The PDK used here is ASAP7 with modified .lib files: the timing, capacitance and power values were changed, while the .lef, .gds and wire RC files are unchanged. All results below are for the modified .lib, and differ from what the original PDK gives.

<file path="config.mk">
export PLATFORM = asap7
export DESIGN_NAME = pipe_hazard_ctrl
export DESIGN_NICKNAME = d
export VERILOG_FILES = /design/src/rtl/pipe_hazard_ctrl.sv
export SDC_FILE = /design/constraint.sdc
export NUM_CORES = 1
export LEC_CHECK = 0
export ABC_CLOCK_PERIOD_IN_PS = 320
export BC_NLDM_LIB_FILES = /design/modified/asap7sc7p5t_AO_RVT_FF_nldm_211120.lib /design/modified/asap7sc7p5t_INVBUF_RVT_FF_nldm_220122.lib /design/modified/asap7sc7p5t_OA_RVT_FF_nldm_211120.lib /design/modified/asap7sc7p5t_SIMPLE_RVT_FF_nldm_211120.lib /design/modified/asap7sc7p5t_SEQ_RVT_FF_nldm_220123.lib
export BUFFER_PORTS_ARGS = -buffer_cell BUFx4_ASAP7_75t_R
export CAP_MARGIN = 30
export CORE_AREA = 1 1 10.6 10.8
export CORNER = BC
export DETAILED_ROUTE_END_ITERATION = 8
export DIE_AREA = 0 0 11.6 11.8
export PLACE_DENSITY = 0.85
export SLEW_MARGIN = 10
export SYNTH_ARGS = -nofsm -noshare
export SYNTH_HDL_FRONTEND = slang
export SYNTH_SLANG_ARGS = --single-unit
</file>
<file path="constraint.sdc">
# times in ps, capacitances in fF
create_clock -name clk -period 320 [get_ports clk]
set_input_delay 48 -clock clk [delete_from_list [all_inputs] [get_ports clk]]
set_output_delay 48 -clock clk [all_outputs]
set_load 3 [all_outputs]
</file>
<file path="src/rtl/pipe_hazard_ctrl.sv">
// Pipeline hazard controller: load-use bubbles, branch flush sequencing, data-memory wait
// stalls with a sticky timeout flag, and saturating stall/flush statistics.
module pipe_hazard_ctrl #(
  parameter int unsigned FLUSH_CYCLES = 2,
  parameter int unsigned TIMEOUT      = 255,
  parameter int unsigned CNT_WIDTH    = 16
) (
  input  logic                 clk,
  input  logic                 reset,
  input  logic [4:0]           id_rs1,
  input  logic [4:0]           id_rs2,
  input  logic                 id_rs1_used,
  input  logic                 id_rs2_used,
  input  logic [4:0]           ex_rd,
  input  logic                 ex_is_load,
  input  logic [4:0]           mem1_rd,
  input  logic                 mem1_is_load,
  input  logic                 br_taken,
  input  logic                 dmem_busy,
  input  logic                 clr_stats,
  output logic                 stall_if,
  output logic                 stall_id,
  output logic                 stall_ex,
  output logic                 stall_mem,
  output logic                 flush_id,
  output logic                 flush_ex,
  output logic                 mem_timeout,
  output logic [CNT_WIDTH-1:0] stall_cycles,
  output logic [CNT_WIDTH-1:0] flush_events
);

  localparam logic [1:0] RUN      = 2'd0;
  localparam logic [1:0] FLUSH    = 2'd1;
  localparam logic [1:0] MEM_WAIT = 2'd2;

  localparam logic [3:0]           FL_RELOAD = 4'(FLUSH_CYCLES - 1);
  localparam logic [15:0]          WAIT_MAX  = '1;
  localparam logic [CNT_WIDTH-1:0] CNT_ONE   = CNT_WIDTH'(1);

  logic [1:0]           state_q, state_d;
  logic [3:0]           fl_cnt_q, fl_cnt_d;
  logic [15:0]          wait_cnt_q, wait_cnt_d;
  logic [15:0]          wait_inc;
  logic                 mem_timeout_q, mem_timeout_d;
  logic [CNT_WIDTH-1:0] stall_cnt_q, stall_cnt_d;
  logic [CNT_WIDTH-1:0] flush_cnt_q, flush_cnt_d;

  logic ex_hit, mem1_hit, luh;
  logic st_if, st_id, st_ex, st_mem, fl_id, fl_ex, flush_evt;

  // A load targeting x0 never produces a value anyone waits for.
  always_comb begin
    ex_hit   = ex_is_load && (ex_rd != 5'd0) &&
               ((id_rs1_used && (id_rs1 == ex_rd)) || (id_rs2_used && (id_rs2 == ex_rd)));
    mem1_hit = mem1_is_load && (mem1_rd != 5'd0) &&
               ((id_rs1_used && (id_rs1 == mem1_rd)) || (id_rs2_used && (id_rs2 == mem1_rd)));
    luh      = ex_hit || mem1_hit;
  end

  assign wait_inc = (wait_cnt_q == WAIT_MAX) ? WAIT_MAX : wait_cnt_q + 16'd1;

  always_comb begin
    state_d    = state_q;
    fl_cnt_d   = fl_cnt_q;
    wait_cnt_d = '0;
    st_if      = 1'b0;
    st_id      = 1'b0;
    st_ex      = 1'b0;
    st_mem     = 1'b0;
    fl_id      = 1'b0;
    fl_ex      = 1'b0;
    flush_evt  = 1'b0;

    case (state_q)
      FLUSH: begin
        if (dmem_busy) begin
          // Memory wait freezes the flush sequence but still counts toward timeout.
          {st_if, st_id, st_ex, st_mem} = 4'b1111;
          wait_cnt_d = wait_inc;
        end else begin
          fl_id = 1'b1;
          fl_ex = 1'b1;
          if (fl_cnt_q <= 4'd1) begin
            fl_cnt_d = '0;
            state_d  = RUN;
          end else begin
            fl_cnt_d = fl_cnt_q - 4'd1;
          end
        end
      end

      // RUN, MEM_WAIT and the unused encoding share the run-time priority decode.
      default: begin
        if (dmem_busy) begin
          {st_if, st_id, st_ex, st_mem} = 4'b1111;
          wait_cnt_d = (state_q == MEM_WAIT) ? wait_inc : 16'd1;
          state_d    = MEM_WAIT;
        end else if (br_taken) begin
          fl_id     = 1'b1;
          fl_ex     = 1'b1;
          flush_evt = 1'b1;
          if (FLUSH_CYCLES > 1) begin
            state_d  = FLUSH;
            fl_cnt_d = FL_RELOAD;
          end else begin
            state_d  = RUN;
            fl_cnt_d = '0;
          end
        end else if (luh) begin
          // Bubble: hold IF/ID, clear EX so the consumer waits one slot per cycle.
          st_if   = 1'b1;
          st_id   = 1'b1;
          fl_ex   = 1'b1;
          state_d = RUN;
        end else begin
          state_d = RUN;
        end
      end
    endcase
  end

  always_comb begin
    mem_timeout_d = mem_timeout_q || (32'(wait_cnt_d) >= TIMEOUT);
  end

  always_comb begin
    stall_cnt_d = stall_cnt_q;
    flush_cnt_d = flush_cnt_q;
    if (clr_stats) begin
      stall_cnt_d = '0;
      flush_cnt_d = '0;
    end else begin
      if (st_if && (stall_cnt_q != '1)) begin
        stall_cnt_d = stall_cnt_q + CNT_ONE;
      end
      if (flush_evt && (flush_cnt_q != '1)) begin
        flush_cnt_d = flush_cnt_q + CNT_ONE;
      end
    end
  end

  always_ff @(posedge clk or negedge reset) begin
    if (!reset) begin
      state_q       <= RUN;
      fl_cnt_q      <= '0;
      wait_cnt_q    <= '0;
      mem_timeout_q <= 1'b0;
      stall_cnt_q   <= '0;
      flush_cnt_q   <= '0;
    end else begin
      state_q       <= state_d;
      fl_cnt_q      <= fl_cnt_d;
      wait_cnt_q    <= wait_cnt_d;
      mem_timeout_q <= mem_timeout_d;
      stall_cnt_q   <= stall_cnt_d;
      flush_cnt_q   <= flush_cnt_d;
    end
  end

  // The combinational controls must drop the moment reset asserts, not at the next edge.
  assign stall_if     = reset & st_if;
  assign stall_id     = reset & st_id;
  assign stall_ex     = reset & st_ex;
  assign stall_mem    = reset & st_mem;
  assign flush_id     = reset & fl_id;
  assign flush_ex     = reset & fl_ex;
  assign mem_timeout  = mem_timeout_q;
  assign stall_cycles = stall_cnt_q;
  assign flush_events = flush_cnt_q;

endmodule

</file>
<file path="asap7_excerpts/config.mk">
# Some lines of asap7/config.mk
# A value set with ?= is a default, which the design's own settings replace.
export DONT_USE_CELLS          = *x1p*_ASAP7* *xp*_ASAP7*
export DONT_USE_CELLS          += SDF* ICG*
export IO_PLACER_H             ?= M4
export IO_PLACER_V             ?= M5
export PLACE_DENSITY ?= 0.60
export MIN_ROUTING_LAYER       ?= M2
export MIN_CLK_ROUTING_LAYER   ?= M4
export MAX_ROUTING_LAYER       ?= M7
</file>
<file path="asap7_excerpts/tech.lef">
# Some lines of asap7/lef/asap7_tech_1x_201209.lef
LAYER M2
  TYPE ROUTING ;
  DIRECTION HORIZONTAL ;
  WIDTH 0.018 ;
  PITCH 0.045 0.036 ;
END M2
LAYER M3
  TYPE ROUTING ;
  DIRECTION VERTICAL ;
  PITCH 0.036 ;
  WIDTH 0.018 ;
END M3
LAYER M4
  TYPE ROUTING ;
  DIRECTION HORIZONTAL ;
  PITCH 0.048 ;
  WIDTH 0.024 ;
END M4
LAYER M5
  TYPE ROUTING ;
  DIRECTION VERTICAL ;
  PITCH 0.048 ;
  WIDTH 0.024 ;
END M5
LAYER M6
  TYPE ROUTING ;
  DIRECTION HORIZONTAL ;
  PITCH 0.064 ;
  WIDTH 0.032 ;
END M6
LAYER M7
  TYPE ROUTING ;
  DIRECTION VERTICAL ;
  PITCH 0.064 ;
  WIDTH 0.032 ;
  TYPE ROUTING ;
  DIRECTION VERTICAL ;
END M7
# Some lines of asap7/lef/asap7sc7p5t_28_R_1x_220121a.lef
SITE asap7sc7p5t
  CLASS CORE ;
  SIZE 0.054 BY 0.270 ;
END asap7sc7p5t
</file>
<file path="asap7_excerpts/setRC.tcl">
# Some lines of asap7/setRC.tcl
# Resistance in kohm and capacitance in fF, per um of wire. Final timing uses extracted values instead.
set_layer_rc -layer M2 -resistance 4.62311E-02 -capacitance 1.84542E-01
set_layer_rc -layer M3 -resistance 3.63251E-02 -capacitance 1.53955E-01
set_layer_rc -layer M4 -resistance 2.03083E-02 -capacitance 1.89434E-01
set_layer_rc -layer M5 -resistance 1.93005E-02 -capacitance 1.71593E-01
set_layer_rc -layer M6 -resistance 1.18619E-02 -capacitance 1.76146E-01
set_layer_rc -layer M7 -resistance 1.25311E-02 -capacitance 1.47030E-01
set_wire_rc -signal -resistance 3.23151E-02 -capacitance 1.73323E-01
set_wire_rc -clock -resistance 5.13971E-02 -capacitance 1.44549E-01
</file>
<file path="asap7_excerpts/modified/cells.lib">
/* modified .lib (not the original values) */
/* Excerpt of the modified library that the flow read. Cells: for some kinds of gate, the type with
   the most total area after synthesis (run 1). It also covers part of the worst setup path after
   layout (run 1). Some of that path's arcs have their delay table, with only the index points near
   the path's slews and loads. Further tables are examples, with their first few index points only.
   Units and nominal conditions, the same in each file, are given once. Everything else is left out.
   */
/* /design/modified/asap7sc7p5t_AO_RVT_FF_nldm_211120.lib (modified) */
library (asap7sc7p5t_AO_RVT_FF_nldm_211120) {
  delay_model : table_lookup;
  capacitive_load_unit (1,ff);
  leakage_power_unit : "1pW";
  time_unit : "1ps";
  voltage_unit : "1V";
  nom_voltage : 0.77;
  lu_table_template (delay_template_7x7_x1) {
    variable_1 : input_net_transition;
    variable_2 : total_output_net_capacitance;
  }
  cell (AO21x1_ASAP7_75t_R) {
    area : 0.08748;
    leakage_power () {
      value : 53.3098;
    }
    pin (Y) {
      direction : output;
      function : "(A1 * A2) + (B)";
      max_capacitance : 46.08;
      timing () {
        related_pin : "A1";
        timing_sense : positive_unate;
        timing_type : combinational;
        cell_rise (delay_template_7x7_x1) {
          index_1 ("5, 10, 20");
          index_2 ("0.72, 1.44, 2.88");
          values ( \
            "6.27581, 7.43356, 9.50727", \
            "6.72267, 7.88231, 9.95326", \
            "7.46252, 8.64338, 10.7364" \
          );
        }
      }
    }
    pin (A1) {
      direction : input;
      capacitance : 0.626208;
      rise_capacitance : 0.626208;
      fall_capacitance : 0.617713;
    }
    pin (A2) {
      direction : input;
      capacitance : 0.640515;
      rise_capacitance : 0.640515;
      fall_capacitance : 0.640341;
    }
    pin (B) {
      direction : input;
      capacitance : 0.640808;
      rise_capacitance : 0.633086;
      fall_capacitance : 0.640808;
    }
  }
}
/* /design/modified/asap7sc7p5t_INVBUF_RVT_FF_nldm_220122.lib (modified) */
library (asap7sc7p5t_INVBUF_RVT_FF_nldm_211120) {
  lu_table_template (delay_template_7x7_x1) {
    variable_1 : input_net_transition;
    variable_2 : total_output_net_capacitance;
  }
  cell (BUFx2_ASAP7_75t_R) {
    area : 0.0729;
    leakage_power () {
      value : 57.4059;
    }
    pin (Y) {
      direction : output;
      function : "A";
      max_capacitance : 92.16;
      timing () {
        related_pin : "A";
        timing_sense : positive_unate;
        timing_type : combinational;
        cell_rise (delay_template_7x7_x1) {
          index_1 ("5, 10, 20");
          index_2 ("1.44, 2.88, 5.76");
          values ( \
            "6.67316, 7.87582, 10.0084", \
            "7.475, 8.67459, 10.8085", \
            "8.896, 10.0881, 12.2166" \
          );
        }
      }
    }
    pin (A) {
      direction : input;
      capacitance : 0.634746;
      rise_capacitance : 0.634746;
      fall_capacitance : 0.634377;
    }
  }
  cell (INVx1_ASAP7_75t_R) {
    area : 0.04374;
    leakage_power () {
      value : 14.6773;
    }
    pin (Y) {
      direction : output;
      function : "!A";
      max_capacitance : 46.08;
      timing () {
        related_pin : "A";
        timing_sense : negative_unate;
        timing_type : combinational;
        cell_rise (delay_template_7x7_x1) {
          index_1 ("5, 10, 20");
          index_2 ("0.72, 1.44");
          values ( \
            "4.16993, 5.75549", \
            "5.35659, 7.10565", \
            "7.03594, 9.35923" \
          );
        }
      }
    }
    pin (A) {
      direction : input;
      capacitance : 0.574321;
      rise_capacitance : 0.57429;
      fall_capacitance : 0.574321;
    }
  }
}
/* /design/modified/asap7sc7p5t_OA_RVT_FF_nldm_211120.lib (modified) */
library (asap7sc7p5t_OA_RVT_FF_nldm_211120) {
  lu_table_template (delay_template_7x7_x1) {
    variable_1 : input_net_transition;
    variable_2 : total_output_net_capacitance;
  }
  cell (OA21x2_ASAP7_75t_R) {
    area : 0.10206;
    leakage_power () {
      value : 95.8983;
    }
    pin (Y) {
      direction : output;
      function : "(A1 * B) + (A2 * B)";
      max_capacitance : 92.16;
      timing () {
        related_pin : "A1";
        timing_sense : positive_unate;
        timing_type : combinational;
        cell_rise (delay_template_7x7_x1) {
          index_1 ("5, 10, 20");
          index_2 ("1.44, 2.88, 5.76");
          values ( \
            "9.15246, 10.6333, 13.1699", \
            "10.0077, 11.4889, 14.0235", \
            "11.6473, 13.1133, 15.6427" \
          );
        }
      }
    }
    pin (A1) {
      direction : input;
      capacitance : 0.593623;
      rise_capacitance : 0.585715;
      fall_capacitance : 0.593623;
    }
    pin (A2) {
      direction : input;
      capacitance : 0.62255;
      rise_capacitance : 0.62255;
      fall_capacitance : 0.622484;
    }
    pin (B) {
      direction : input;
      capacitance : 0.610868;
      rise_capacitance : 0.610868;
      fall_capacitance : 0.604082;
    }
  }
}
/* /design/modified/asap7sc7p5t_SIMPLE_RVT_FF_nldm_211120.lib (modified) */
library (asap7sc7p5t_SIMPLE_RVT_FF_nldm_250407) {
  lu_table_template (delay_template_7x7) {
    variable_1 : input_net_transition;
    variable_2 : total_output_net_capacitance;
  }
  power_lut_template (power_template_7x7) {
    variable_1 : input_transition_time;
    variable_2 : total_output_net_capacitance;
  }
  cell (AND3x1_ASAP7_75t_R) {
    area : 0.08748;
    cell_leakage_power : 32.886;
    leakage_power () {
      value : 32.886;
    }
    pin (Y) {
      direction : output;
      function : "(A * B * C)";
      max_capacitance : 46.08;
      internal_power () {
        related_pin : "C";
        rise_power (power_template_7x7) {
          index_1 ("5, 10, 20");
          index_2 ("0.72, 1.44, 2.88");
          values ( \
            "0.322291, 0.331044, 0.341605", \
            "0.312788, 0.321446, 0.33204", \
            "0.303971, 0.309635, 0.319072" \
          );
        }
      }
    }
    pin (A) {
      direction : input;
      capacitance : 0.640256;
      rise_capacitance : 0.639374;
      fall_capacitance : 0.640256;
    }
    pin (B) {
      direction : input;
      capacitance : 0.600198;
      rise_capacitance : 0.600198;
      fall_capacitance : 0.58925;
    }
    pin (C) {
      direction : input;
      capacitance : 0.632509;
      rise_capacitance : 0.632509;
      fall_capacitance : 0.620808;
    }
  }
  cell (AND3x2_ASAP7_75t_R) {
    area : 0.10206;
    pin (Y) {
      direction : output;
      function : "(A * B * C)";
      max_capacitance : 92.16;
      timing () {
        related_pin : "C";
        timing_sense : positive_unate;
        timing_type : combinational;
        cell_rise (delay_template_7x7) {
          index_1 ("5, 10");
          index_2 ("1.44, 2.88, 5.76");
          values ( \
            "16.6876, 19.0329, 22.9201", \
            "17.2452, 19.5871, 23.4765" \
          );
        }
      }
    }
    pin (A) {
      direction : input;
      capacitance : 0.641043;
      rise_capacitance : 0.6402;
      fall_capacitance : 0.641043;
    }
    pin (B) {
      direction : input;
      capacitance : 0.600088;
      rise_capacitance : 0.600088;
      fall_capacitance : 0.589323;
    }
    pin (C) {
      direction : input;
      capacitance : 0.632608;
      rise_capacitance : 0.632608;
      fall_capacitance : 0.621002;
    }
  }
  cell (NAND2x1_ASAP7_75t_R) {
    area : 0.08748;
    cell_leakage_power : 46.7346;
    leakage_power () {
      value : 46.7346;
    }
    pin (Y) {
      direction : output;
      function : "(!A) + (!B)";
      max_capacitance : 46.08;
      timing () {
        related_pin : "A";
        timing_sense : negative_unate;
        timing_type : combinational;
        cell_rise (delay_template_7x7) {
          index_1 ("5, 10, 20");
          index_2 ("0.72, 1.44");
          values ( \
            "7.13454, 8.97662", \
            "8.64246, 10.4955", \
            "11.3108, 13.5156" \
          );
        }
      }
    }
    pin (A) {
      direction : input;
      capacitance : 1.17609;
      rise_capacitance : 1.17609;
      fall_capacitance : 1.13939;
    }
    pin (B) {
      direction : input;
      capacitance : 1.1778;
      rise_capacitance : 1.17604;
      fall_capacitance : 1.1778;
    }
  }
  cell (NOR2x1_ASAP7_75t_R) {
    area : 0.08748;
    cell_leakage_power : 35.3221;
    leakage_power () {
      value : 35.3221;
    }
    pin (Y) {
      direction : output;
      function : "(!A * !B)";
      max_capacitance : 46.08;
      timing () {
        related_pin : "B";
        timing_sense : negative_unate;
        timing_type : combinational;
        cell_rise (delay_template_7x7) {
          index_1 ("20, 40, 80");
          index_2 ("5.76, 11.52, 23.04");
          values ( \
            "15.0329, 24.3524, 42.9206", \
            "18.9568, 28.423, 46.9573", \
            "24.5968, 36.2493, 55.1967" \
          );
        }
      }
    }
    pin (A) {
      direction : input;
      capacitance : 0.849763;
      rise_capacitance : 0.821145;
      fall_capacitance : 0.849763;
    }
    pin (B) {
      direction : input;
      capacitance : 0.861268;
      rise_capacitance : 0.861268;
      fall_capacitance : 0.859739;
    }
  }
  cell (OR3x1_ASAP7_75t_R) {
    area : 0.08748;
    cell_leakage_power : 29.1227;
    leakage_power () {
      value : 29.1227;
    }
    pin (Y) {
      direction : output;
      function : "(A) + (B) + (C)";
      max_capacitance : 46.08;
    }
    pin (A) {
      direction : input;
      capacitance : 0.732138;
      rise_capacitance : 0.732138;
      fall_capacitance : 0.730763;
    }
    pin (B) {
      direction : input;
      capacitance : 0.686769;
      rise_capacitance : 0.673635;
      fall_capacitance : 0.686769;
    }
    pin (C) {
      direction : input;
      capacitance : 0.72382;
      rise_capacitance : 0.709143;
      fall_capacitance : 0.72382;
    }
  }
  cell (OR3x2_ASAP7_75t_R) {
    area : 0.10206;
    pin (Y) {
      direction : output;
      function : "(A) + (B) + (C)";
      max_capacitance : 92.16;
      timing () {
        related_pin : "C";
        timing_sense : positive_unate;
        timing_type : combinational;
        cell_rise (delay_template_7x7) {
          index_1 ("5, 10, 20");
          index_2 ("1.44, 2.88, 5.76");
          values ( \
            "12.2312, 14.4506, 18.4316", \
            "13.7757, 15.9843, 19.9675", \
            "16.4602, 18.6739, 22.6519" \
          );
        }
      }
    }
    pin (A) {
      direction : input;
      capacitance : 0.73312;
      rise_capacitance : 0.73312;
      fall_capacitance : 0.73196;
    }
    pin (B) {
      direction : input;
      capacitance : 0.68671;
      rise_capacitance : 0.673447;
      fall_capacitance : 0.68671;
    }
    pin (C) {
      direction : input;
      capacitance : 0.720617;
      rise_capacitance : 0.706012;
      fall_capacitance : 0.720617;
    }
  }
  cell (OR4x1_ASAP7_75t_R) {
    area : 0.10206;
    pin (Y) {
      direction : output;
      function : "(A) + (B) + (C) + (D)";
      max_capacitance : 46.08;
      timing () {
        related_pin : "B";
        timing_sense : positive_unate;
        timing_type : combinational;
        cell_fall (delay_template_7x7) {
          index_1 ("40, 80");
          index_2 ("2.88, 5.76");
          values ( \
            "37.6618, 45.5364", \
            "43.7956, 51.8299" \
          );
        }
      }
    }
    pin (A) {
      direction : input;
      capacitance : 0.735762;
      rise_capacitance : 0.735762;
      fall_capacitance : 0.734026;
    }
    pin (B) {
      direction : input;
      capacitance : 0.687282;
      rise_capacitance : 0.674401;
      fall_capacitance : 0.687282;
    }
    pin (C) {
      direction : input;
      capacitance : 0.685814;
      rise_capacitance : 0.671626;
      fall_capacitance : 0.685814;
    }
    pin (D) {
      direction : input;
      capacitance : 0.706096;
      rise_capacitance : 0.69067;
      fall_capacitance : 0.706096;
    }
  }
  cell (OR5x1_ASAP7_75t_R) {
    area : 0.11664;
    pin (Y) {
      direction : output;
      function : "(A) + (B) + (C) + (D) + (E)";
      max_capacitance : 46.08;
      timing () {
        related_pin : "E";
        timing_sense : positive_unate;
        timing_type : combinational;
        cell_rise (delay_template_7x7) {
          index_1 ("5, 10");
          index_2 ("0.72, 1.44");
          values ( \
            "14.27, 16.5846", \
            "15.8353, 18.1399" \
          );
        }
      }
    }
    pin (A) {
      direction : input;
      capacitance : 0.635421;
      rise_capacitance : 0.635421;
      fall_capacitance : 0.633288;
    }
    pin (B) {
      direction : input;
      capacitance : 0.585175;
      rise_capacitance : 0.572414;
      fall_capacitance : 0.585175;
    }
    pin (C) {
      direction : input;
      capacitance : 0.582931;
      rise_capacitance : 0.56955;
      fall_capacitance : 0.582931;
    }
    pin (D) {
      direction : input;
      capacitance : 0.583386;
      rise_capacitance : 0.568966;
      fall_capacitance : 0.583386;
    }
    pin (E) {
      direction : input;
      capacitance : 0.629047;
      rise_capacitance : 0.613708;
      fall_capacitance : 0.629047;
    }
  }
  cell (TIEHIx1_ASAP7_75t_R) {
    area : 0.04374;
    cell_leakage_power : 0.363235;
    leakage_power () {
      value : 0.363235;
    }
    pin (H) {
      direction : output;
      function : "1";
    }
  }
  cell (XNOR2x2_ASAP7_75t_R) {
    area : 0.16038;
    cell_leakage_power : 103.425;
    leakage_power () {
      value : 103.425;
    }
    pin (Y) {
      direction : output;
      function : "(A * B) + (!A * !B)";
      max_capacitance : 92.16;
      timing () {
        related_pin : "A";
        timing_sense : non_unate;
        timing_type : combinational;
        cell_rise (delay_template_7x7) {
          index_1 ("5, 10");
          index_2 ("1.44, 2.88, 5.76");
          values ( \
            "16.1735, 17.9421, 21.1173", \
            "17.0747, 18.8475, 22.0196" \
          );
        }
      }
      internal_power () {
        related_pin : "B";
        rise_power (power_template_7x7) {
          index_1 ("5, 10, 20");
          index_2 ("1.44, 2.88");
          values ( \
            "1.44782, 1.47067", \
            "1.43399, 1.45547", \
            "1.42561, 1.44752" \
          );
        }
      }
    }
    pin (A) {
      direction : input;
      capacitance : 0.833325;
      rise_capacitance : 0.828389;
      fall_capacitance : 0.833325;
    }
    pin (B) {
      direction : input;
      capacitance : 0.781042;
      rise_capacitance : 0.781042;
      fall_capacitance : 0.707027;
    }
  }
}
/* /design/modified/asap7sc7p5t_SEQ_RVT_FF_nldm_220123.lib (modified) */
library (asap7sc7p5t_SEQ_RVT_FF_nldm_220123) {
  lu_table_template (delay_template_7x7) {
    variable_1 : input_net_transition;
    variable_2 : total_output_net_capacitance;
  }
  power_lut_template (passive_power_template_7x1) {
    variable_1 : input_transition_time;
  }
  cell (DFFASRHQNx1_ASAP7_75t_R) {
    area : 0.37908;
    leakage_power () {
      value : 99.1489;
    }
    pin (QN) {
      direction : output;
      function : "IQN";
      max_capacitance : 46.08;
      timing () {
        related_pin : "CLK";
        timing_sense : non_unate;
        timing_type : rising_edge;
        cell_fall (delay_template_7x7) {
          index_1 ("5, 10, 20");
          index_2 ("2.88, 5.76, 11.52");
          values ( \
            "37.4053, 45.1119, 57.5406", \
            "38.6356, 46.3399, 58.7681", \
            "40.8793, 48.584, 61.01" \
          );
        }
      }
    }
    pin (CLK) {
      direction : input;
      capacitance : 0.367301;
      rise_capacitance : 0.367301;
      fall_capacitance : 0.367159;
      internal_power () {
        when : "(!D * !RESETN * !SETN * !QN)";
        rise_power (passive_power_template_7x1) {
          index_1 ("5, 10, 20");
          values ( \
            "0.411435, 0.405482, 0.399716" \
          );
        }
      }
    }
    pin (D) {
      direction : input;
      capacitance : 0.455103;
      rise_capacitance : 0.455103;
      fall_capacitance : 0.452973;
    }
    pin (RESETN) {
      direction : input;
      capacitance : 0.586124;
      rise_capacitance : 0.586124;
      fall_capacitance : 0.584221;
    }
    pin (SETN) {
      direction : input;
      capacitance : 0.850056;
      rise_capacitance : 0.84834;
      fall_capacitance : 0.850056;
    }
    ff (IQN,IQNN) {
      clear : "!SETN";
      clocked_on : "CLK";
      next_state : "!D";
      preset : "!RESETN";
    }
  }
}
</file>
The following results are with the modified .lib, not the original.
-- Use of the excerpt's cells after synthesis (run 1)
- instances and area (library cell ; count ; area of all instances (µm²)):
    DFFASRHQNx1 ; 55 ; 20.849
    XNOR2x2 ; 24 ; 3.849
    AND3x1 ; 24 ; 2.100
    INVx1 ; 43 ; 1.881
    NAND2x1 ; 20 ; 1.750
    OR3x1 ; 20 ; 1.750
    OA21x2 ; 17 ; 1.735
    OR4x1 ; 15 ; 1.531
    AO21x1 ; 17 ; 1.487
    BUFx2 ; 13 ; 0.948
    NOR2x1 ; 8 ; 0.700
    OR5x1 ; 5 ; 0.583
    OR3x2 ; 3 ; 0.306
    AND3x2 ; 1 ; 0.102
    TIEHIx1 ; 1 ; 0.044
    types not in the excerpt (17) ; 82 ; 9.404
    all cells ; 348 ; 49.018

-- Slew, load and delay along the final worst setup path (run 1)
With extracted wires. A load is pins plus wire; the timer also models wire resistance, so a delay can differ from the table's value at that load.
- path type: reg2reg
- launch clock arrival: 19.5 ps
- arc by arc (library cell ; arc ; transitions ; wire delay to the input (ps) ; input transition (ps) ; fanout ; output load (fF) ; arc delay (ps)):
    DFFASRHQNx1 ; CLK->QN ; rise->fall ; 0.0 ; 14.0 ; 5 ; 4.51 ; 43.7
    OR5x1 ; E->Y ; fall->fall ; 0.2 ; 29.3 ; 8 ; 6.96 ; 53.5
    OR4x1 ; B->Y ; fall->fall ; 0.6 ; 43.2 ; 4 ; 3.41 ; 39.5
    NOR2x1 ; B->Y ; fall->rise ; 0.2 ; 24.1 ; 14 ; 10.15 ; 22.1
    OR4x1 ; C->Y ; rise->rise ; 2.0 ; 42.3 ; 1 ; 0.67 ; 17.7
    AND3x2 ; C->Y ; rise->rise ; 0.0 ; 7.2 ; 2 ; 1.37 ; 16.8
    OR5x1 ; E->Y ; rise->rise ; 0.1 ; 8.2 ; 1 ; 0.74 ; 15.3
    OR3x2 ; C->Y ; rise->rise ; 0.0 ; 8.1 ; 1 ; 0.52 ; 11.8
- data arrival time: 243.0 ps
- data required time: 329.6 ps
- slack: 86.5 ps

The following results are with the modified .lib, not the original.
==> out/metrics.yaml, run 1 <==
place_congestion: 0.566
reg2reg_depth: 7
drive_above_1_share_pct: 35.9
cts_tree: "built"
fin_worst_skew_ps: 2.08
synth.top_cell.area_share_pct: 42.5
cp_max_fo: 14
fillCellCount: 498
synth_top_area_cell: "DFFASRHQNx1"
grt_overflow: 0
grt_start_max_net_pins: 60
layout_commonest_cell: "BUFx4"
ys_seq_area_share_pct: 42.5
hold_viol: 0
clk_latency_ps: 21
dp_hpwl_um: 700
ioPinCount: 68
rsz0062_at_grt: "no"
synth-adder-area-share_pct: 0
grt_pass1_vias: 3268
numClockSinks: 55
max_slew_margin_pct: 69.3
viasPerCell: 6.51
area_delta_synth_final_pct: 22.2
antennaDiodeCount: 0
path_clk_slew_ps: 16
worstPathArrival_ps: 243
period_needed_ps: 233
slew_viol_final: 0
vias: 3475
r2r_start: "wait_cnt_q[0]"
synth_comb_area_leader: "simple AND/OR/NAND/NOR gates"
maxCapViolations: 0
synth_seq_cells: 55
drtIter0Drc: 118
drt_drc_violations_left: 0
ir_drop_mv: 2.38
grt_pass1_wl_mm: 1.46
core_area_um2: 92.9
port-buffer-count: 67
grt_use_total_pct: 8.03
synth-simple-area-share_pct: 26.1
post_drt_wl_per_cell_um: 1.65
p_leak_uw: 0.0190
powerDensity_nw_per_um2: 6600
start_kind: "flip-flop"
reg2reg_slack_ps: 87
multi_input_area_um2: 25.2
mostFrequentLayoutCells: "67 x BUFx4, 55 x DFFASRHQNx1, 55 x TIEHIx1"
die_width_um: 11.6
r2r_end: "mem_timeout"
hold_path.class: "input port to async pin"
syn_area_um2: 49.0
cts_setup_buffers: 0
cts_buffers: 5
setup_tns_ps: 0
htreeDepth: 2
dieArea_um2: 137
path_class: "flip-flop to flip-flop"
place_inst: 527
initial_core_util_pct: 52.8
fmax_ghz: 4.28
crit_required_ps: 330
synth_compound_area_share_pct: 15.2
outcome: "complete, no violations"
ant_nets: 0
cts-root-buf: "BUFx2"
final_cells: 534
nNetsFinal: 491
post-route-period-util_pct: 73.0
worst_pin_slew_ps: 98.2
end_kind: "flip-flop"
ys_types: 32
cts_max_path_buffers: 2
yosysWarningCount: 1
avgSynthCellArea_um2: 0.141
synth_xor_area_share_pct: 10.1
wirelength_um: 881
cts_hold_buf: 0
drtPass1Iterations: 4
die_y_um: 11.8
rows: 36
synth_area_leaders: "DFFASRHQNx1 43%, XNOR2x2 7.9%, AND3x1 4.3%, INVx1 3.8%, NAND2x1 3.6%"
layout.area.seq_um2: 20.8
ctsResizeCount: 0
synthCells: 348
setup_viol: 0
==> layout make-up <==
cell class,instances,share of cell area (%)
multi-input combinational,235,42.1
sequential,55,34.8
timing repair buffer,67,11.4
tie,55,4.02
tap,72,3.51
inverter,43,3.14
clock buffer,6,0.949
clock inverter,1,0.0730
==> metal layers <==
| layer | wire [um] | GRT usage [%] | vias to the layer above |
|---|---|---|---|
| M7 | 0 | 0 | - |
| M6 | 0 | 0 | 0 |
| M5 | 27 | 1.90 | 0 |
| M4 | 108 | 3.66 | 35 |
| M3 | 446 | 16.8 | 214 |
| M2 | 299 | 17.0 | 1875 |
| M1 | - | - | 1351 |
==> registers in the layout (all words and copies together) (netlist names) <==
| name | flops |
|---|---|
| fl_cnt_q | 4 |
| mem_timeout | 1 |
| wait_cnt_q | 16 |
| stall_cycles | 16 |
| state_q | 2 |
| flush_events | 16 |
==> cells by family (layout without fill, tap and decap cells) <==
family,count (synthesis),in the layout
and+or+nand+nor,137,137
buffers and inverters,57,117
DFF,55,55
AOI/OAI and AO/OA,67,67
other,1,55
xor gates and xnor gates,31,31
==> power breakdown <==
part,internal (uW),switching [uW],total [uW]
Sequential,191,7.85,199
Clock,29.4,63.6,93.0
Combinational,50.9,52.2,103
Total,272,124,395
==> cells in the mapped netlist <==
cell type    number
DFFASRHQNx1      55
INVx1            43
AND3x1           24
XNOR2x2          24
NAND2x1          20
OR3x1            20
AND2x2           19
AO21x1           17
OA21x2           17
OR4x1            15
BUFx2            13
OR2x2            12
OAI21x1          10
NOR2x1            8
OA211x2           7
XOR2x2            7
AOI21x1           6
OR5x1             5
AND4x1            4
AO22x1            3
OAI22x1           3
OR3x2             3
AOI211x1          2
NOR3x1            2
OR3x4             2
AND3x2            1
AO221x1           1
AOI221x1          1
BUFx3             1
NAND3x1           1
OR4x2             1
TIEHIx1           1
==> worst max path at each step <==
stage	start	end	slack, ps	cells past startpoint
floorplan	wait_cnt_q[0]	mem_timeout	114	7
global placement	wait_cnt_q[0]	mem_timeout	93	6
detailed placement	wait_cnt_q[0]	mem_timeout	90	7
CTS	wait_cnt_q[0]	mem_timeout	89	7
global route	wait_cnt_q[0]	mem_timeout	81	7
finish	wait_cnt_q[0]	mem_timeout	87	7
==> worst max-delay path: stages (launching register included) <==
cell and delay (ps):
DFFASRHQNx1 44, OR5x1 53, OR4x1 40, NOR2x1 22, OR4x1 18, AND3x2 17
OR5x1 15, OR3x2 12
==> metrics by stage <==
step	util [%]	setup slack [ps]	power [uW]	area [um^2]	hold slack, ps
2_1_floorplan	-	114	283	51.4	25.7
3_3_place_gp	63.8	93.3	306	59.3	26.5
3_5_place_dp	63.8	90.3	307	59.3	27.6
4_1_cts	64.5	88.7	398	59.9	27.7
5_1_grt	64.5	80.9	409	59.9	27.3
6_report	64.5	86.5	395	59.9	26.0
(Power assumes the default switching activity.)
==> run 2, diff against run 1 <==
- ABC_AREA: not set -> 1
- ABC_CLOCK_PERIOD_IN_PS: 320 -> 210
- CORE_AREA: 1 1 10.6 10.8 -> 1 1 12 12.2
- DIE_AREA: 0 0 11.6 11.8 -> 0 0 13 13.2
- clock period: 320 -> 210 ps (I/O delays scaled with it)
The following results are with the modified .lib, not the original.
==> run 2 against run 1 <==
Worst setup slack got worse by 51 ps. Critical path depth increased by 4. Sequential cell count unchanged. Non-clock buffer count increased by 2. Critical endpoint is now stall_cycles[6]. Core utilization decreased by 3.2 points. Sequential share of layout area decreased by 6.8 points. Area after synthesis increased by 28%. Cell count increased by 29%. Synthesized cell count increased by 40%. Largest power group unchanged.
==> out/metrics.yaml, run 2 <==
place_congestion: 0.546  # -3.6%
r2r_start: "stall_cycles[1]"
yosys-top-cells-count: "92 x INVx1, 86 x NOR2x1, 55 x DFFASRHQNx1"
fillCellCount: 619  # +24%
ir_drop_mv: 3.84  # +62%
die_y_um: 13.2  # +12%
synth-main-ff-cell: "DFFASRHQNx1"
wirelength_mm: 1.10  # +25%
post-route-period-util_pct: 83.1  # +10 points
fin_worst_skew_ps: 1.73  # -0.352 ps
start_kind: "flip-flop"
grt_overflow: 0  # unchanged
nNetsFinal: 634  # +29%
fmax_ghz: 5.73  # +34%
setup_viol: 0  # unchanged
die_width_um: 13  # +12%
maxCapViolations: 0  # unchanged
path_class: "flip-flop to flip-flop"
cts_hold_buf: 0  # unchanged
dieArea_um2: 172  # +25%
setup_tns_ps: 0  # unchanged
numClockSinks: 55  # unchanged
hold_path.class: "input port to async pin"
vias: 4341  # +25%
grt_use_total_pct: 8.26  # +0.22 points
synth.most_common_cell: "INVx1"
ant_nets: 0  # unchanged
avgSynthCellArea_um2: 0.129  # -8.4%
clk_latency_ps: 22  # +2 ps
yosysWarningCount: 1  # unchanged
hold_ws_ps: 7.94  # -18.1 ps
initial_core_util_pct: 51.9  # -0.88 points
period_needed_ps: 175  # -58.8 ps
grt_start_max_net_pins: 57  # -5.0%
outcome: "complete, no violations"
drt_drc_violations_left: 0  # unchanged
cts_setup_buffers: 0  # unchanged
post_drt_wl_per_cell_um: 1.60  # -2.8%
synthCells: 488  # +40%
r2r_end: "stall_cycles[6]"
final_core_util_pct: 61.3  # -3.2 points
end_kind: "flip-flop"
synthArstFlopShare_pct: 100  # unchanged
cp_cell_sequence: "NOR2x2 > NAND2x2 > NOR3x2 > NAND2x2 > NOR3x2 > INVx4 > NOR3x2 > AOI21x1 > BUFx3 > NAND2x2 > AOI21x1"
htreeDepth: 2  # unchanged
dp_hpwl_um: 896  # +28%
ys_seq_area_share_pct: 33.1  # -9.4 points
reg2reg_slack_ps: 35  # -51 ps
powerDensity_nw_per_um2: 10200  # +55%
p_leak_uw: 0.0237  # +25%
ctsResizeCount: 0  # unchanged
rows: 41  # +14%
ys_types: 31  # -3.1%
cts_tree: "built"
antennaDiodeCount: 0  # unchanged
grt_pass1_vias: 4240  # +30%
layout_commonest_cell: "INVx1"
mostFrequentLayoutCells: "92 x INVx1, 86 x NOR2x1, 72 x BUFx4"
worst_pin_slew_ps: 97.3  # -0.855 ps
reg2reg_depth: 11  # +4
slew_viol_final: 0  # unchanged
crit_slowest_cell: "DFFASRHQNx1"
cts_max_path_buffers: 2  # unchanged
grt_pass1_wl_mm: 1.92  # +31%
port-buffer-count: 67  # unchanged
path_clk_slew_ps: 10  # -6 ps
crit_required_ps: 221  # -108 ps
synth_area_leaders: "DFFASRHQNx1 33%, NOR2x1 12%, AOI21x1 7.2%, INVx1 6.4%, OAI21x1 6.3%"
cts_buffers: 5  # unchanged
cp_max_fo: 13  # -1
syn_area_um2: 63.0  # +28%
synth.top_cell.area_share_pct: 33.1  # -9.4 points
worstPathArrival_ps: 186  # -57 ps
hold_viol: 0  # unchanged
drtIter0Drc: 43  # -64%
cts-root-buf: "BUFx4"
max_slew_margin_pct: 69.6  # +0.27 points
slowest_delay_ps: 44  # -10 ps
drtPass1Iterations: 3  # -1
rsz0062_at_grt: "no"
synth_top_area_cell: "DFFASRHQNx1"
ioPinCount: 68  # unchanged
core_area_um2: 121  # +31%
viasPerCell: 6.31  # -3.0%
area_delta_synth_final_pct: 18.1
drive_above_1_share_pct: 27.9  # -8.0 points
synth_seq_cells: 55  # unchanged
## run 2: cell count changes after synthesis, sizes merged, moves of 7 or more
cell   previous run  this run
AOI21             6        39
INV              43       103
NAND2            20        27
AND3             25         7
OR2              12         0
OR3              25         0
XNOR2            24        11
AO21             17        26
OR4              16         0
NOR3              2        22
NOR2              8        97
OAI21            10        34
AOI22             0         9
## run 2: per-layer routing
layer	share of wire (%)	GRT usage (%)	routed length, um	vias to the layer above
M7	0	0	0	-
M4	8.4	2.69	93	33
M5	2.5	1.98	28	0
M2	35	17.6	382	2379
M1	-	-	-	1694
M3	54	17.9	599	235
M6	0	0	0	0
## run 2: area by class of cell
type,instances,area [um^2],area share (%)
tie cells,55,2.41,3.23
well taps,82,2.39,3.22
repair buffers,69,7.01,9.43
clock buffers,5,0.510,0.686
multi-input cells,316,36.2,48.7
flip-flops and latches,55,20.8,28.0
clock inverters,3,0.262,0.353
inverters,103,4.74,6.37
## run 2: worst max path at each step
stage | from | endpoint | slack (ps) | cells after the start
floorplan | stall_cycles[1] | stall_cycles[14] | 63 | 11
global placement | stall_cycles[1] | stall_cycles[6] | 41 | 11
detailed placement | stall_cycles[1] | stall_cycles[6] | 38 | 11
CTS | stall_cycles[1] | stall_cycles[6] | 37 | 11
global route | stall_cycles[1] | stall_cycles[7] | 29 | 11
finish | stall_cycles[1] | stall_cycles[6] | 35 | 11
## run 2: through the flow
stage / setup slack (ps) / std cells / power (uW) / area, um^2
floorplan: 63.4 / 542 / 537 / 65.3
global placement: 40.6 / 680 / 599 / 73.6
detailed placement: 37.6 / 680 / 603 / 73.6
CTS: 36.7 / 688 / 764 / 74.4
global route: 28.6 / 688 / 788 / 74.4
finish: 35.4 / 688 / 760 / 74.4
## run 2: logic make-up after synthesis
logic type,share of synthesized area [%]
AO/OA/AOI/OAI,22.8
XOR/XNOR,5.35
buffers and inverters,9.31
flip-flops,33.1
other,0.0695
AND/OR/NAND/NOR,29.4
## run 2: critical path, delay by kind of cell, from the launching register on
family	cells	cell delay, ps
compound gates	2	25
buf+inv	2	22
simple gates	7	69
flops	1	44
## run 2: power by group
part | internal (uW) | leakage, uW | total [uW] | switching, uW
Sequential | 323 | 0.00291 | 350 | 27.3
Clock | 49.6 | 0.000339 | 163 | 114
Combinational | 99.7 | 0.0204 | 247 | 147
Total | 472 | 0.0237 | 760 | 288
==> run 3, diff against run 2 <==
- ABC_CLOCK_PERIOD_IN_PS: 210 -> 160
- clock period: 210 -> 160 ps (I/O delays scaled with it)
The following results are with the modified .lib, not the original.
==> run 3 against run 2 <==
Clock power up 55%. Critical path depth unchanged. Critical path type unchanged. Register-to-register slack lost 27 ps. Die area unchanged. Fmax grew 15%. Combinational power grew 40%. Sequential power increased by 29%. First-iteration DRC count is 95% higher. Critical endpoint is now flush_events[2].
==> out/metrics.yaml, run 3 (synthesis gave the netlist of run 2 again) <==
outcome: "complete, no violations"
fmax_ghz: 6.61  # +15%
fin_ws_ps: 8.62  # -26.8 ps
path_clk_slew_ps: 12  # +2 ps
r2r_end: "flush_events[2]"
antennaDiodeCount: 0  # unchanged
post_drt_wl_per_cell_um: 1.58  # -1.5%
worstPathArrival_ps: 162  # -23 ps
hold_viol: 0  # unchanged
core_area_um2: 121  # unchanged
nNetsFinal: 648  # +2.2%
dp_slack_ps: 11.5  # -26.0 ps
cts_buffers: 5  # unchanged
place_congestion: 0.567  # +3.9%
grt_use_total_pct: 8.33  # +0.068 points
ir_drop_mv: 6.91  # +80%
die_y_um: 13.2  # unchanged
cts_setup_buffers: 0  # unchanged
wl_m2_um: 372  # -2.6%
drtIter0Drc: 84  # +95%
path_class: "flip-flop to flip-flop"
r2r_start: "flush_events[4]"
clk_latency_ps: 23  # about the same
final_core_util_pct: 62.5  # +1.2 points
drt_drc_violations_left: 0  # unchanged
viasPerCell: 6.20  # -1.7%
dp_hpwl_um: 915  # +2.1%
setup_viol: 0  # unchanged
ioPinCount: 68  # unchanged
mostFrequentLayoutCells: "92 x INVx1, 86 x NOR2x1, 72 x BUFx4"
crit_required_ps: 171  # -50 ps
period_needed_ps: 151  # -23.2 ps
initial_core_util_pct: 51.9  # unchanged
route.m4.wl_um: 103  # +11%
slew_viol_final: 0  # unchanged
hold_ws_ps: 10.2  # +2.21 ps
ctsResizeCount: 0  # unchanged
setup_tns_ps: 0  # unchanged
cts_tree: "built"
powerDensity_nw_per_um2: 13900  # +36%
max_slew_margin_pct: 76.2  # +6.6 points
drtPass1Iterations: 2  # -1
port-buffer-count: 67  # unchanged
wirelength_mm: 1.11  # +0.54%
start_kind: "flip-flop"
maxCapViolations: 0  # unchanged
crit_end: "flush_events[2]"
cp_max_fo: 14  # +1
p_leak_uw: 0.0249  # +5.3%
numClockSinks: 55  # unchanged
grt_overflow: 0  # unchanged
reg2reg_slack_ps: 9  # -27 ps
layout_commonest_cell: "INVx1"
area_delta_synth_final_pct: 20.4
ant_nets: 0  # unchanged
final_cells: 702  # +2.0%
reg2reg_depth: 11  # unchanged
rows: 41  # unchanged
cts-root-buf: "BUFx4"
cts_max_path_buffers: 2  # unchanged
htreeDepth: 2  # unchanged
hold_path.class: "input port to async pin"
place_inst: 694  # +2.1%
vias: 4352  # +0.25%
fin_worst_skew_ps: 2.32  # +0.593 ps
post-route-period-util_pct: 94.6  # +11 points
end_kind: "flip-flop"
wl_m3_um: 606  # +1.2%
worst_pin_slew_ps: 76.2  # -21.2 ps
fillCellCount: 637  # +2.9%
cts_hold_buf: 0  # unchanged
startpoint: "flush_events[4]"
dieArea_um2: 172  # unchanged
die_width_um: 13  # unchanged
drive_above_1_share_pct: 29.5  # +1.6 points
grt_start_max_net_pins: 56  # -1.8%
rsz0062_at_grt: "no"
grt_pass1_vias: 4371  # +3.1%
grt_pass1_wl_mm: 1.92  # +0.21%
run 3: cell count changes in the layout (fill, tap and decap cells not counted), sizes merged:
cell and delta:
INV -2, BUF +16
run 3: final cells by class:
cell class                 count  area (um^2)  share of cell area (%)
clock inverter                 1       0.0729                  0.0962
inverter                     103         4.74                    6.25
tie                           55         2.41                    3.17
sequential                    55         20.8                    27.5
multi-input combinational    316         36.2                    47.7
clock buffer                   7        0.919                    1.21
tap                           82         2.39                    3.15
timing repair buffer          83         8.24                    10.9
run 3: worst max-delay path, cell delays in order (launching register included):
cell and delay, ps:
DFFASRHQNx1 39, NOR2x1 11, NAND2x2 10, NOR3x2 9
NAND2x2 9, NOR3x1 10, INVx2 9, NOR3x1 10
AOI21x1 8, BUFx3 13, OAI21x1 6, OAI21x1 3
run 3: per-layer routing:
metal	share of wire (%)	vias up	GRT usage, %
M7	0	-	0
M3	55	210	18.2
M1	-	1721	-
M4	9.3	38	3.04
M5	2.4	0	1.96
M2	34	2383	17.3
M6	0	0	0
run 3: power breakdown:
part           switching [uW]  internal [uW]  leakage, uW
Combinational             204            142       0.0215
Clock                     142            110     0.000531
Sequential               28.8            424      0.00291
run 3: how the worst min path moves through the flow:
| stage | cells after the start | from | slack [ps] | to |
|---|---|---|---|---|
| after detailed placement | 1 | fl_cnt_q[3] | 27 | fl_cnt_q[3] |
| after floorplan | 0 | reset | 10 | fl_cnt_q[0] |
| after global routing | 3 | dmem_busy | 12 | fl_cnt_q[0] |
| after global placement | 1 | fl_cnt_q[3] | 27 | fl_cnt_q[3] |
| final | 2 | reset | 10 | wait_cnt_q[10] |
| after CTS | 3 | dmem_busy | 12 | wait_cnt_q[4] |
run 3: stage by stage:
stage | area [um^2] | total power, uW
after CTS | 75.8 | 1060
after detailed placement | 74.8 | 807
after global placement | 74.8 | 801
after global routing | 75.8 | 1090
after floorplan | 65.3 | 705
final | 75.8 | 1050
